===== src/rtl/cdb_broadcaster_if.sv =====
// Common data bus interface: result offers from the functional units on one
// side, the registered broadcast triple (plus debug/error flags) on the other.
// master = broadcaster side, slave = functional-unit / consumer side.
interface cdb_broadcaster_if #(
    parameter int N_SRC   = 3,
    parameter int LABEL_W = 4,
    parameter int DATA_W  = 32
);
    localparam int SRC_W = (N_SRC > 1) ? $clog2(N_SRC) : 1;

    logic [N_SRC-1:0]         src_valid;
    logic [N_SRC*LABEL_W-1:0] src_label;
    logic [N_SRC*DATA_W-1:0]  src_data;
    logic [N_SRC-1:0]         src_ready;
    logic                     BCEN;
    logic [LABEL_W-1:0]       BClabel;
    logic [DATA_W-1:0]        BCdata;
    logic [SRC_W-1:0]         BCsrc;
    logic                     drop_err;

    modport master (
        input  src_valid, src_label, src_data,
        output src_ready, BCEN, BClabel, BCdata, BCsrc, drop_err
    );

    modport slave (
        output src_valid, src_label, src_data,
        input  src_ready, BCEN, BClabel, BCdata, BCsrc, drop_err
    );
endinterface


===== src/rtl/cdb_broadcaster.sv =====
// Transmitting end of the common data bus. Each functional unit feeds a small
// FIFO; a round-robin arbiter picks one non-empty head per cycle and the winner
// is registered onto BCEN/BClabel/BCdata/BCsrc. Label 0 means "no tag": such
// results are accepted, thrown away, and flagged on the sticky drop_err.
module cdb_broadcaster #(
    parameter int N_SRC   = 3,
    parameter int DEPTH   = 2,
    parameter int LABEL_W = 4,
    parameter int DATA_W  = 32
) (
    input  logic             clk,
    input  logic             RST,
    input  logic             flush,
    cdb_broadcaster_if.master bus
);
    localparam int PTR_W = (DEPTH > 1) ? $clog2(DEPTH) : 1;
    localparam int CNT_W = PTR_W + 1;
    localparam int SRC_W = (N_SRC > 1) ? $clog2(N_SRC) : 1;

    localparam logic [CNT_W-1:0] FULL_CNT = CNT_W'(DEPTH);
    localparam logic [SRC_W-1:0] LAST_SRC = SRC_W'(N_SRC - 1);
    localparam logic [SRC_W:0]   NSRC_EXT = (SRC_W + 1)'(N_SRC);

    // Per-source status and handshake qualifiers
    logic [N_SRC-1:0]   w_empty;
    logic [N_SRC-1:0]   w_full;
    logic [N_SRC-1:0]   w_accept;
    logic [N_SRC-1:0]   w_push;
    logic [N_SRC-1:0]   w_pop;
    logic [N_SRC-1:0]   w_drop;
    logic [LABEL_W-1:0] w_head_label [N_SRC];
    logic [DATA_W-1:0]  w_head_data  [N_SRC];

    // Arbitration
    logic               w_any;
    logic [SRC_W-1:0]   w_winner;
    logic [SRC_W:0]     w_sum;
    logic [SRC_W-1:0]   r_rr_ptr;

    // Broadcast register
    logic               r_bcen;
    logic [LABEL_W-1:0] r_bclabel;
    logic [DATA_W-1:0]  r_bcdata;
    logic [SRC_W-1:0]   r_bcsrc;
    logic               r_drop_err;

    // Ready depends only on occupancy: a full FIFO refuses even when it pops
    // in the same cycle, which keeps src_ready off the arbitration path.
    assign w_accept      = bus.src_valid & ~w_full;
    assign bus.src_ready = ~w_full;

    generate
        for (genvar gi = 0; gi < N_SRC; gi++) begin : g_src
            logic [LABEL_W-1:0] w_label;
            logic [DATA_W-1:0]  w_data;
            logic [LABEL_W-1:0] r_mem_label [DEPTH];
            logic [DATA_W-1:0]  r_mem_data  [DEPTH];
            logic [PTR_W-1:0]   r_wr_ptr;
            logic [PTR_W-1:0]   r_rd_ptr;
            logic [CNT_W-1:0]   r_count;

            assign w_label = bus.src_label[gi*LABEL_W +: LABEL_W];
            assign w_data  = bus.src_data[gi*DATA_W +: DATA_W];

            // Label-0 offers complete the handshake but never enter the FIFO;
            // a flush discards whatever is offered in the same cycle.
            assign w_drop[gi] = w_accept[gi] && (w_label == '0);
            assign w_push[gi] = w_accept[gi] && (w_label != '0) && !flush;
            assign w_pop[gi]  = w_any && (w_winner == SRC_W'(gi)) && !flush;

            assign w_empty[gi] = (r_count == '0);
            assign w_full[gi]  = (r_count == FULL_CNT);

            // Heads are read combinationally so the arbiter can pick this cycle
            assign w_head_label[gi] = r_mem_label[r_rd_ptr];
            assign w_head_data[gi]  = r_mem_data[r_rd_ptr];

            // FIFO storage write (no reset needed: validity comes from r_count)
            always_ff @(posedge clk) begin
                if (w_push[gi]) begin
                    r_mem_label[r_wr_ptr] <= w_label;
                    r_mem_data[r_wr_ptr]  <= w_data;
                end
            end

            // FIFO pointers and occupancy; pointers wrap naturally at DEPTH
            always_ff @(posedge clk or posedge RST) begin
                if (RST) begin
                    r_wr_ptr <= '0;
                    r_rd_ptr <= '0;
                    r_count  <= '0;
                end else if (flush) begin
                    r_wr_ptr <= '0;
                    r_rd_ptr <= '0;
                    r_count  <= '0;
                end else begin
                    if (w_push[gi]) begin
                        r_wr_ptr <= r_wr_ptr + 1'b1;
                    end
                    if (w_pop[gi]) begin
                        r_rd_ptr <= r_rd_ptr + 1'b1;
                    end
                    case ({w_push[gi], w_pop[gi]})
                        2'b10:   r_count <= r_count + 1'b1;
                        2'b01:   r_count <= r_count - 1'b1;
                        default: r_count <= r_count;
                    endcase
                end
            end
        end
    endgenerate

    // Round-robin pick: scan from r_rr_ptr upward with wrap. Walking the
    // offsets from farthest to nearest lets the nearest non-empty source win.
    always_comb begin
        w_any    = 1'b0;
        w_winner = '0;
        w_sum    = '0;
        for (int k = N_SRC - 1; k >= 0; k--) begin
            w_sum = {1'b0, r_rr_ptr} + (SRC_W + 1)'(k);
            if (w_sum >= NSRC_EXT) begin
                w_sum = w_sum - NSRC_EXT;
            end
            if (!w_empty[w_sum[SRC_W-1:0]]) begin
                w_any    = 1'b1;
                w_winner = w_sum[SRC_W-1:0];
            end
        end
    end

    // Round-robin pointer moves just past the winner; idle cycles leave it alone
    always_ff @(posedge clk or posedge RST) begin
        if (RST) begin
            r_rr_ptr <= '0;
        end else if (flush) begin
            r_rr_ptr <= '0;
        end else if (w_any) begin
            r_rr_ptr <= (w_winner == LAST_SRC) ? '0 : w_winner + 1'b1;
        end
    end

    // Broadcast register: BCEN pulses once per popped result; the payload
    // holds on idle cycles since consumers qualify it with BCEN.
    always_ff @(posedge clk or posedge RST) begin
        if (RST) begin
            r_bcen    <= 1'b0;
            r_bclabel <= '0;
            r_bcdata  <= '0;
            r_bcsrc   <= '0;
        end else if (flush) begin
            r_bcen <= 1'b0;
        end else begin
            r_bcen <= w_any;
            if (w_any) begin
                r_bclabel <= w_head_label[w_winner];
                r_bcdata  <= w_head_data[w_winner];
                r_bcsrc   <= w_winner;
            end
        end
    end

    // Sticky flag for discarded label-0 results; only reset clears it
    always_ff @(posedge clk or posedge RST) begin
        if (RST) begin
            r_drop_err <= 1'b0;
        end else if (|w_drop) begin
            r_drop_err <= 1'b1;
        end
    end

    assign bus.BCEN     = r_bcen;
    assign bus.BClabel  = r_bclabel;
    assign bus.BCdata   = r_bcdata;
    assign bus.BCsrc    = r_bcsrc;
    assign bus.drop_err = r_drop_err;
endmodule


===== src/flat_wrapper.sv =====
// flat-port wrapper written by rule: the top's interface ports become plain ports
module cdb_broadcaster_flat 
#(
    parameter int N_SRC   = 3,
    parameter int DEPTH   = 2,
    parameter int LABEL_W = 4,
    parameter int DATA_W  = 32
)
  (clk, RST, flush, bus_src_valid, bus_src_label, bus_src_data, bus_src_ready, bus_BCEN, bus_BClabel, bus_BCdata, bus_BCsrc, bus_drop_err);
  cdb_broadcaster_if #(.N_SRC(N_SRC), .LABEL_W(LABEL_W), .DATA_W(DATA_W)) bus_i ();
  input  logic clk;
  input  logic RST;
  input  logic flush;
  input wire logic [$bits(bus_i.src_valid)-1:0] bus_src_valid;
  input wire logic [$bits(bus_i.src_label)-1:0] bus_src_label;
  input wire logic [$bits(bus_i.src_data)-1:0] bus_src_data;
  output wire logic [$bits(bus_i.src_ready)-1:0] bus_src_ready;
  output wire logic [$bits(bus_i.BCEN)-1:0] bus_BCEN;
  output wire logic [$bits(bus_i.BClabel)-1:0] bus_BClabel;
  output wire logic [$bits(bus_i.BCdata)-1:0] bus_BCdata;
  output wire logic [$bits(bus_i.BCsrc)-1:0] bus_BCsrc;
  output wire logic [$bits(bus_i.drop_err)-1:0] bus_drop_err;
  assign bus_i.src_valid = bus_src_valid;
  assign bus_i.src_label = bus_src_label;
  assign bus_i.src_data = bus_src_data;
  assign bus_src_ready = bus_i.src_ready;
  assign bus_BCEN = bus_i.BCEN;
  assign bus_BClabel = bus_i.BClabel;
  assign bus_BCdata = bus_i.BCdata;
  assign bus_BCsrc = bus_i.BCsrc;
  assign bus_drop_err = bus_i.drop_err;
  cdb_broadcaster #(.N_SRC(N_SRC), .DEPTH(DEPTH), .LABEL_W(LABEL_W), .DATA_W(DATA_W)) u_core (.clk(clk), .RST(RST), .flush(flush), .bus(bus_i));
endmodule

===== config.mk =====
export PLATFORM = asap7
export DESIGN_NAME = cdb_broadcaster_flat
export DESIGN_NICKNAME = d
export VERILOG_FILES = /design/src/rtl/cdb_broadcaster_if.sv /design/src/rtl/cdb_broadcaster.sv /design/src/flat_wrapper.sv
export SDC_FILE = /design/constraint.sdc
export NUM_CORES = 1
export LEC_CHECK = 0
export BUFFER_PORTS_ARGS = -buffer_cell BUFx2_ASAP7_75t_R
export CAP_MARGIN = 0
export CORE_MARGIN = 3
export CORE_UTILIZATION = 54
export CORNER = BC
export DETAILED_ROUTE_END_ITERATION = 7
export PLACE_DENSITY = 0.89
export SETUP_SLACK_MARGIN = 20.0
export SLEW_MARGIN = 5
export SYNTH_ARGS = -nofsm -noshare
export SYNTH_HDL_FRONTEND = slang
export SYNTH_SLANG_ARGS = --single-unit

===== constraint.sdc =====
# times in ps, capacitances in fF
create_clock -name clk -period 200 [get_ports clk]
set_input_delay 10 -clock clk [delete_from_list [all_inputs] [get_ports clk]]
set_output_delay 10 -clock clk [all_outputs]
set_load 2 [all_outputs]

==> results.sh, run 1 <==
export IMPL_status="finished with violations"
export IMPL_violations="negative setup slack"
export IMPL_grt_use_m3=0.2306
export IMPL_clock_latency_ps=78
export IMPL_clockPowerShare=0.141
export IMPL_start_kind="flip-flop"
export IMPL_grt_pass1_vias=15292
export IMPL_synthArstFlopShare=0.2000
export IMPL_hp_class="in2reg"
export IMPL_finalCritPeriodShare=1.056
export IMPL_core_area_um2=341.1
export IMPL_hold_ws_ps=7.221
export IMPL_yosysSeqAreaShare=0.4457
export IMPL_numCtsBuffers=30
export IMPL_synth_top_area_share=0.3364
export IMPL_initial_core_util=0.5490
export IMPL_synth_top_area_cell="DFFHQNx1"
export IMPL_cp_end_kind="flip-flop"
export IMPL_relSlewSlack=0.7084
export IMPL_ys_flop_type="DFFHQNx1"
export IMPL_critPathKind="reg2reg"
export IMPL_dp_hpwl_um=3124
export IMPL_crit_fanout=18
export IMPL_fin_total_pwr_mw=11.61
export IMPL_switchingPower_mw=4.095
export IMPL_avgRoutedWirePerCell_um=2.470
export IMPL_required_ps=259
export IMPL_clk_pin_slew_worst_paths_ps=13
export IMPL_chipWidth_um=24.62
export IMPL_top_usage_layer="M3"
export IMPL_powerDensity_nw_per_um2=42040
export IMPL_slew_viol_final=0
export IMPL_m2_usage=0.2091
export IMPL_cts_sinks=270
export IMPL_cts_tree="built"
export IMPL_synth_cell_types=37
export IMPL_cts_root_buffer="BUFx4"
export IMPL_seq_power_share=0.369
export IMPL_synth_common_cells="DFFHQNx1, AO21x1, NAND2x1"
export IMPL_synth_seq_cells=270
export IMPL_vias=17478
export IMPL_syn_area_um2=187.2
export IMPL_num_rows=68
export IMPL_syn_area_per_cell_um2=0.1291
export IMPL_tns_ps=-505.1
export IMPL_cts_max_path_buffers=3
export IMPL_synthTopCellsByArea="DFFHQNx1, DFFASRHQNx1, AO21x1"
export IMPL_switching_share=0.3527
export IMPL_area_delta_synth_final_pct=47.47
export IMPL_worst_ir_drop_vdd_v=0.01351
export IMPL_die_area_um2=606.1
export IMPL_drtPass1Iterations=4
export IMPL_worst_slack_ps=-11.23
export IMPL_wirelength_um=6066
export IMPL_worstMarginPinSlew_ps=93.32
export IMPL_use_m4=0.03175
export IMPL_via_per_inst=7.116
export IMPL_ant_nets=0
export IMPL_grt_max_degree=45
export IMPL_cts_htree_levels=1
export IMPL_synth_warnings=1
export IMPL_combPwrFrac=0.489
export IMPL_place_congestion=0.5704
export IMPL_p_leak_nw=183.7
export IMPL_overflow=0
export IMPL_dieHeight_um=24.62
export IMPL_grtUsageTotal=0.1047
export IMPL_setup_viol=114
export IMPL_pre_cts_slack_ps=-6.431
export IMPL_drc_errors=0
export IMPL_nets=2411
export IMPL_power_internal_mw=7.514
export IMPL_cp_arrival_ps=270
export IMPL_grt_first_pass_wirelength_um=8288
export IMPL_port_buffers=156
export IMPL_grt_setup_unrepaired="yes"
export IMPL_max_freq_mhz=4734
export IMPL_fin_crit_ps=211.2
export IMPL_syn_inst=1450
export IMPL_drt_iter0_drc=328
export IMPL_hold_viol_final=0
export IMPL_drive_gt1_frac=0.5651
export IMPL_synth_most_common_cell="DFFHQNx1"
export IMPL_final_setup_skew_ps=7.329
export IMPL_ioPinCount=157
export IMPL_num_antenna_cells=0
export IMPL_maxCapViolCount=0
## metrics by stage
step                cell area, µm²  utilization  std cells
floorplan                    192.3            -       1503
global placement             204.5       0.5996       1747
detailed placement           204.5       0.5996       1747
CTS                          256.9       0.7533       2258
global route                 276.1       0.8096       2456
finish                       276.1       0.8096       2456
## sequential cells by signal (all words and copies together), names as in the netlist
register / flops
u_core.g_src.r_rd_ptr: 3
u_core.g_src.r_mem_data: 192
u_core.bus.BCsrc: 2
u_core.g_src.r_count: 6
u_core.g_src.r_wr_ptr: 3
u_core.bus.BCEN: 1
u_core.r_rr_ptr: 2
u_core.bus.BClabel: 4
u_core.g_src.r_mem_label: 24
u_core.bus.drop_err: 1
u_core.bus.BCdata: 32
## final timing paths
check | start | endpoint | slack [ps] | cells after the start
min | bus_src_data[45] | u_core.g_src[1].r_mem_data[0][13] | 7 | 7
max | u_core.g_src[0].r_count[1] | u_core.bus.BCdata[12] | -11 | 7
min reg2reg | u_core.g_src[1].r_mem_data[1][13] | u_core.g_src[1].r_mem_data[1][13] | 44 | 2
min in group asynchronous | RST | u_core.bus.BClabel[3] | 13 | 7
max in group asynchronous | RST | u_core.bus.BCdata[20] | 162 | 7
max reg2reg | u_core.g_src[0].r_count[1] | u_core.bus.BCdata[12] | -11 | 7
## layer usage
metal	wire length [µm]	vias up
M7	0	-
M6	4	2
M5	332	4
M4	781	231
M3	3180	1544
M2	1767	9231
M1	-	6466
## cell usage in the layout, fill, tap and decap left out, types with 3 or more instances in the layout
cell type    Yosys  layout
BUFx2           72     731
DFFHQNx1       216     216
AO21x1         214     213
INVx1          147     141
OA21x2         112     112
AND4x1          91      91
NOR2x1         111      83
NAND2x1        151      77
NAND2x2          2      76
BUFx6f           9      73
DFFASRHQNx1     54      54
TIEHIx1          1      54
BUFx3           30      48
OA211x2         41      41
OR3x1           42      40
AND2x4           0      37
AND2x2          66      29
NOR2x2           0      28
BUFx8            0      27
BUFx12f          2      25
AO21x2          22      23
AOI21x1         21      21
BUFx4f           2      14
XNOR2x2         10      10
OR4x1            8       7
BUFx4            0       7
NAND3x2          1       6
INVx2            1       5
AND3x1           6       5
INVx3            0       3
## cell type report
class | count | area [µm²]
clock inverter | 2 | 0.1166
timing repair buffer | 876 | 75.74
tie | 54 | 2.362
fill | 1250 | 64.94
tap | 136 | 3.966
inverter | 148 | 6.648
clock buffer | 53 | 7.305
sequential | 270 | 83.46
multi-input combinational | 917 | 96.52
## critical path, stage by stage (launching register included)
cell and delay [ps]:
DFFASRHQNx1 44, BUFx3 17, AND2x4 17, AO21x2 23
BUFx10 23, AND4x1 26, AO21x1 15, OA211x2 20
## cell families (layout without fill, tap and decap cells)
logic type | after synthesis | after routing | share of synthesized area
other cells | 1 | 54 | 0.0002336
compound gates | 416 | 416 | 0.2161
simple gates | 488 | 489 | 0.2398
xor+xnor | 12 | 12 | 0.01036
buf+inv | 263 | 1079 | 0.08776
flops | 270 | 270 | 0.4457
## power groups by stage
stage / Clock (mW) / Sequential (mW) / Combinational [mW]
after floorplan: 0 / 4.13 / 4.04
after global placement: 0 / 4.18 / 4.60
after detailed placement: 0 / 4.20 / 4.66
after CTS: 1.61 / 4.19 / 5.28
after global routing: 1.69 / 4.32 / 5.84
final: 1.64 / 4.29 / 5.68
## what timing repair did
action                                  CTS  global route
hold buffers                            379           181
hold endpoints to repair                284           118
gates resized for setup                 214            80
gates cloned                             39             6
pin swaps                                73            45
endpoints found under the setup margin  262           269
setup buffers                            38            11
(Power assumes the default switching activity.)
==> inputs of run 2 (changes only) <==
--- a/config.mk
+++ b/config.mk
@@ -8,10 +8,11 @@
 export BUFFER_PORTS_ARGS = -buffer_cell BUFx2_ASAP7_75t_R
 export CAP_MARGIN = 0
 export CORE_MARGIN = 3
-export CORE_UTILIZATION = 54
+export CORE_UTILIZATION = 55
 export CORNER = BC
+export CTS_BUF_LIST = BUFx8_ASAP7_75t_R
 export DETAILED_ROUTE_END_ITERATION = 7
-export PLACE_DENSITY = 0.89
+export PLACE_DENSITY = 0.9
 export SETUP_SLACK_MARGIN = 20.0
 export SLEW_MARGIN = 5
 export SYNTH_ARGS = -nofsm -noshare
==> run 2 against run 1 <==
  * The run still ends with negative setup slack unresolved
  * Sequential share of layout area increased by 1.3 points
  * Worst hold slack got worse by 5.2 ps
  * Count of clock-buffer cells in the layout down 17
  * Sequential power about the same
  * Register-to-register slack about the same
  * Critical path type unchanged
  * Critical endpoint is now u_core.g_src[0].r_mem_data[1][13]
  * Largest cell class unchanged
==> results.sh, run 2 (synthesis results as in run 1) <==
export IMPL_nets=2289
export IMPL_largest_register="u_core.g_src.r_mem_data"
export IMPL_rr_worst_depth=8
export IMPL_overflow=0
export IMPL_status="finished with violations"
export IMPL_min_from="bus_src_label[9]"
export IMPL_instances_no_fill=2330
export IMPL_grt_first_pass_wirelength_um=8026
export IMPL_num_rows=67
export IMPL_cts_sinks=270
export IMPL_grt_max_degree=46
export IMPL_cp_arrival_ps=268
export IMPL_rr_endpoint="u_core.g_src[0].r_mem_data[1][13]"
export IMPL_die_area_um2=597.8
export IMPL_relSlewSlack=0.6783
export IMPL_ant_nets=0
export IMPL_dp_cells=1748
export IMPL_p_leak_nw=174.3
export IMPL_hold_ws_ps=2.007
export IMPL_start_kind="flip-flop"
export IMPL_seq_area_um2=83.46
export IMPL_slew_viol_final=0
export IMPL_hold_viol_final=0
export IMPL_hold_depth=5
export IMPL_place_congestion=0.5637
export IMPL_grtUsageTotal=0.1042
export IMPL_ioPinCount=157
export IMPL_cts_htree_levels=1
export IMPL_maxCapViolCount=0
export IMPL_grt_pass1_vias=15265
export IMPL_rr_startpoint="u_core.g_src[0].r_count[1]"
export IMPL_grt_setup_unrepaired="yes"
export IMPL_finalCritPeriodShare=1.050
export IMPL_avgRoutedWirePerCell_um=2.569
export IMPL_required_ps=258
export IMPL_powerDensity_nw_per_um2=43710
export IMPL_critPathKind="reg2reg"
export IMPL_num_antenna_cells=0
export IMPL_cts_tree="built"
export IMPL_final_setup_skew_ps=5.263
export IMPL_fin_crit_ps=210.0
export IMPL_cts_root_buffer="BUFx8"
export IMPL_layout_common_cells="BUFx2, DFFHQNx1, AO21x1"
export IMPL_setup_viol=113
export IMPL_initial_core_util=0.5621
export IMPL_final_common_cell="BUFx2"
export IMPL_worst_slack_ps=-9.975
export IMPL_dp_hpwl_um=3165
export IMPL_multi_input_area_um2=94.13
export IMPL_wirelength_um=5986
export IMPL_drive_gt1_frac=0.5332
export IMPL_core_area_um2=333.1
export IMPL_dieHeight_um=24.45
export IMPL_chipWidth_um=24.45
export IMPL_cp_startpoint="u_core.g_src[0].r_count[1]"
export IMPL_fill_cells=1198
export IMPL_violations="negative setup slack"
export IMPL_clk_pin_slew_worst_paths_ps=15
export IMPL_drtPass1Iterations=5
export IMPL_vias=17111
export IMPL_fin_total_pwr_mw=11.57
export IMPL_cp_end_kind="flip-flop"
export IMPL_largest_reg_flops=192
export IMPL_min_to="u_core.g_src[2].r_mem_label[1][1]"
export IMPL_max_freq_mhz=4762
export IMPL_numCtsBuffers=30
export IMPL_drt_iter0_drc=369
export IMPL_drc_errors=0
export IMPL_hp_class="in2reg"
export IMPL_crit_fanout=16
export IMPL_rrSetupSlack_ps=-10
export IMPL_area_delta_synth_final_pct=41.40
export IMPL_worst_ir_drop_vdd_v=0.01408
export IMPL_via_per_inst=7.344
export IMPL_clock_latency_ps=66
export IMPL_port_buffers=156
export IMPL_worstMarginPinSlew_ps=102.9
export IMPL_cts_max_path_buffers=3
==> run 2: cell count changes in the layout (fill, tap and decap cells not counted), sizes merged <==
cell / before / now
BUF: 929 / 790
INV: 150 / 165
AND3: 8 / 9
NAND3: 7 / 6
==> run 2: per-layer routing <==
metal  GRT usage  share of wire  wire (µm)  vias up
M7             0              0          0        -
M6             0              0          0        0
M5       0.03300          0.056        338        4
M4       0.03865           0.15        891      244
M3        0.2221           0.52       3085     1652
M2        0.2106           0.28       1670     8991
M1             -              -          -     6220
==> run 2: cell type report <==
cell class	instances	area share
Tap cell	134	0.01476
Clock inverter	17	0.002919
Sequential cell	270	0.3152
Inverter	148	0.02506
Timing Repair Buffer	754	0.2538
Clock buffer	36	0.02379
Multi-Input combinational cell	917	0.3555
Tie cell	54	0.008922
==> run 2: per-stage QoR <==
stage | setup slack, ps | setup TNS (ps) | cell area, µm² | utilization
CTS | 2.860 | 0 | 250.3 | 0.7515
finish | -9.975 | -460.6 | 264.7 | 0.7948
global route | -16.79 | -880.2 | 264.7 | 0.7948
global placement | -0.4806 | -0.8763 | 205.0 | 0.6154
floorplan | 2.380 | 0 | 192.3 | -
detailed placement | -2.810 | -33.00 | 205.0 | 0.6154
==> run 2: critical path, cell delays in order, from the launching register on <==
cell and delay [ps]:
DFFASRHQNx1 49, BUFx3 18, INVx2 6, AND2x4 14, OR4x2 40, BUFx6f 19, BUFx12f 17, NAND2x1 13
OA21x2 18
==> run 2: how the worst max path moves through the flow <==
stage	to	slack (ps)	depth (start not counted)
finish	u_core.g_src[0].r_mem_data[1][13]	-10	8
global placement	u_core.bus.BCdata[28]	-0.5	6
floorplan	u_core.bus.BCdata[2]	2	6
global route	u_core.g_src[0].r_mem_data[1][13]	-17	8
detailed placement	u_core.bus.BCdata[22]	-3	6
CTS	u_core.g_src[2].r_rd_ptr	3	7
==> run 2: where the power goes <==
group          leakage, nW  switching [mW]  internal (mW)
Clock                 5.79           0.751          0.828
Combinational          130            2.56           3.14
Sequential            38.9           0.768           3.52
==> run 2: what timing repair did <==
item | 4_1_cts | 5_1_grt
resized for setup | 111 | 142
hold buffers | 374 | 67
setup buffers | 31 | 12
endpoints found under the hold margin | 280 | 67
pin swaps | 50 | 71
cloned | 28 | 17
setup endpoints to repair | 248 | 269
==> inputs of run 3 (changes only) <==
--- a/config.mk
+++ b/config.mk
@@ -8,11 +8,11 @@
 export BUFFER_PORTS_ARGS = -buffer_cell BUFx2_ASAP7_75t_R
 export CAP_MARGIN = 0
 export CORE_MARGIN = 3
-export CORE_UTILIZATION = 55
+export CORE_UTILIZATION = 50
 export CORNER = BC
 export CTS_BUF_LIST = BUFx8_ASAP7_75t_R
 export DETAILED_ROUTE_END_ITERATION = 7
-export PLACE_DENSITY = 0.9
+export PLACE_DENSITY = 0.84
 export SETUP_SLACK_MARGIN = 20.0
 export SLEW_MARGIN = 5
 export SYNTH_ARGS = -nofsm -noshare
==> run 3 against run 2 <==
  * Core utilization fell by 6.5 points
  * Die area rose by 7.5%
  * Sequential power barely moved
  * Non-clock buffer count rose by 1
  * Register-to-register slack improved by 2 ps
  * Worst hold slack got worse by 0.97 ps
  * Wire length fell by 5.7%
  * Power fell by 0.39%
  * The flow still finishes with violations (negative setup slack)
  * Worst setup slack improved by 2.1 ps
  * Design area rose by 0.44%
  * Critical path depth fell by 2
==> results.sh, run 3 (synthesis results as in run 1) <==
export IMPL_hold_viol_final=0
export IMPL_chipWidth_um=25.35
export IMPL_final_common_cell="BUFx2"
export IMPL_final_setup_skew_ps=4.146
export IMPL_vias=16761
export IMPL_via_per_inst=7.157
export IMPL_drtPass1Iterations=4
export IMPL_maxCapViolCount=0
export IMPL_rrSetupSlack_ps=-8
export IMPL_status="finished with violations"
export IMPL_relSlewSlack=0.7056
export IMPL_fill_cells=1492
export IMPL_start_kind="flip-flop"
export IMPL_dp_hpwl_um=3291
export IMPL_rr_worst_depth=6
export IMPL_wirelength_um=5646
export IMPL_area_delta_synth_final_pct=42.02
export IMPL_grt_first_pass_wirelength_um=8056
export IMPL_core_area_um2=364.4
export IMPL_combPwrFrac=0.479
export IMPL_powerDensity_nw_per_um2=43340
export IMPL_hp_class="in2reg"
export IMPL_cts_max_path_buffers=3
export IMPL_dieHeight_um=25.35
export IMPL_clock_latency_ps=64
export IMPL_dp_cells=1760
export IMPL_grt_setup_unrepaired="yes"
export IMPL_die_area_um2=642.7
export IMPL_num_rows=70
export IMPL_grt_pass1_vias=15484
export IMPL_cp_end_kind="flip-flop"
export IMPL_port_buffers=156
export IMPL_ioPinCount=157
export IMPL_grt_max_degree=43
export IMPL_nets=2293
export IMPL_ant_nets=0
export IMPL_largest_register="u_core.g_src.r_mem_data"
export IMPL_clk_pin_slew_worst_paths_ps=12
export IMPL_overflow=0
export IMPL_worst_path_buf_inv=2
export IMPL_p_leak_nw=173.7
export IMPL_worst_ir_drop_vdd_v=0.01357
export IMPL_largest_reg_flops=192
export IMPL_max_stage_delay_ps=44
export IMPL_cts_sinks=270
export IMPL_drc_errors=0
export IMPL_cts_root_buffer="BUFx8"
export IMPL_setup_viol=44
export IMPL_fin_crit_ps=207.9
export IMPL_required_ps=261
export IMPL_switching_share=0.3468
export IMPL_crit_fanout=32
export IMPL_hold_depth=5
export IMPL_slew_viol_final=0
export IMPL_place_congestion=0.5754
export IMPL_critPathKind="reg2reg"
export IMPL_worst_slack_ps=-7.886
export IMPL_drt_iter0_drc=384
export IMPL_rr_startpoint="u_core.g_src[1].r_count[1]"
export IMPL_grtUsageTotal=0.09567
export IMPL_numCtsBuffers=30
export IMPL_instances_no_fill=2342
export IMPL_slowest_stage="DFFASRHQNx1"
export IMPL_switchingPower_mw=3.997
export IMPL_pre_cts_slack_ps=-4.963
export IMPL_max_freq_mhz=4810
export IMPL_initial_core_util=0.5139
export IMPL_seq_power_share=0.371
export IMPL_crit_chain="BUFx3 > AND4x2 > AO21x2 > BUFx6f > OR3x1 > OA211x2"
export IMPL_min_to="u_core.g_src[0].r_mem_data[1][18]"
export IMPL_worstMarginPinSlew_ps=94.20
export IMPL_finalCritPeriodShare=1.039
export IMPL_power_internal_mw=7.528
export IMPL_drive_gt1_frac=0.5368
export IMPL_layout_common_cells="BUFx2, DFFHQNx1, AO21x1"
export IMPL_cp_arrival_ps=268
export IMPL_min_from="bus_src_data[18]"
export IMPL_cts_htree_levels=1
export IMPL_rr_endpoint="u_core.bus.BCdata[24]"
export IMPL_num_antenna_cells=0
export IMPL_critical_path_top_delay_family="compound AO/OA/AOI/OAI gates"
export IMPL_avgRoutedWirePerCell_um=2.411
export IMPL_violations="negative setup slack"
export IMPL_cp_startpoint="u_core.g_src[1].r_count[1]"
export IMPL_cts_tree="built"
export IMPL_clockPowerShare=0.150
run 3: tightest hold or removal path: cells and delay by family:
family                 cells  cell delay (ps)
buffers and inverters      4               50
AOI/OAI and AO/OA          1               16
run 3: area by class of cell:
type / count / area, µm² / area share
clock inverters: 12 / 0.5832 / 0.002193
multi-input cells: 920 / 96.72 / 0.3637
tie cells: 54 / 2.362 / 0.008883
repair buffers: 755 / 64.52 / 0.2426
inverters: 148 / 6.663 / 0.02506
well taps: 140 / 4.082 / 0.01535
flip-flops and latches: 270 / 83.46 / 0.3139
clock buffers: 43 / 7.523 / 0.02829
run 3: metal layers:
layer | wire length, µm | global-route usage | part of all wire
M4 | 765 | 0.03259 | 0.14
M6 | 0 | 0 | 0
M3 | 2923 | 0.2063 | 0.52
M2 | 1676 | 0.1950 | 0.30
M7 | 0 | 0 | 0
M5 | 279 | 0.02815 | 0.049
run 3: worst max path at each step:
stage	end	slack [ps]	cells after the start
after global routing	u_core.bus.BCdata[17]	-8	8
after floorplan	u_core.bus.BCdata[2]	2	6
after CTS	u_core.bus.BClabel[2]	3	6
final	u_core.bus.BCdata[24]	-8	6
after detailed placement	u_core.bus.BCdata[14]	-5	6
after global placement	u_core.bus.BCdata[11]	-1	6
run 3: per-stage QoR:
| step | setup TNS, ps | area (µm²) | hold slack [ps] | power (mW) | utilization |
|---|---|---|---|---|---|
| 2_1_floorplan | 0 | 192.3 | 13.58 | 8.162 | - |
| 3_3_place_gp | -10.22 | 205.5 | 26.91 | 8.794 | 0.5639 |
| 3_5_place_dp | -71.78 | 205.5 | 27.14 | 8.863 | 0.5639 |
| 4_1_cts | 0 | 255.5 | -20.12 | 11.12 | 0.7011 |
| 5_1_grt | -231.6 | 265.9 | -1.273 | 11.79 | 0.7298 |
| 6_report | -141.1 | 265.9 | 1.041 | 11.53 | 0.7298 |
run 3: repair_timing:
action | 4_1_cts | 5_1_grt
gates cloned | 40 | 5
gates resized for setup | 184 | 89
setup buffers | 33 | 10
hold buffers | 378 | 61
setup endpoints to repair | 257 | 269
endpoints found under the hold margin | 244 | 63
pin swaps | 40 | 58
run 3: power groups by stage:
stage	Clock [mW]	Combinational [mW]	Sequential (mW)
3_3_place_gp	0	4.60	4.19
2_1_floorplan	0	4.04	4.13
3_5_place_dp	0	4.66	4.20
4_1_cts	1.71	5.22	4.19
6_report	1.73	5.52	4.27
5_1_grt	1.78	5.70	4.31
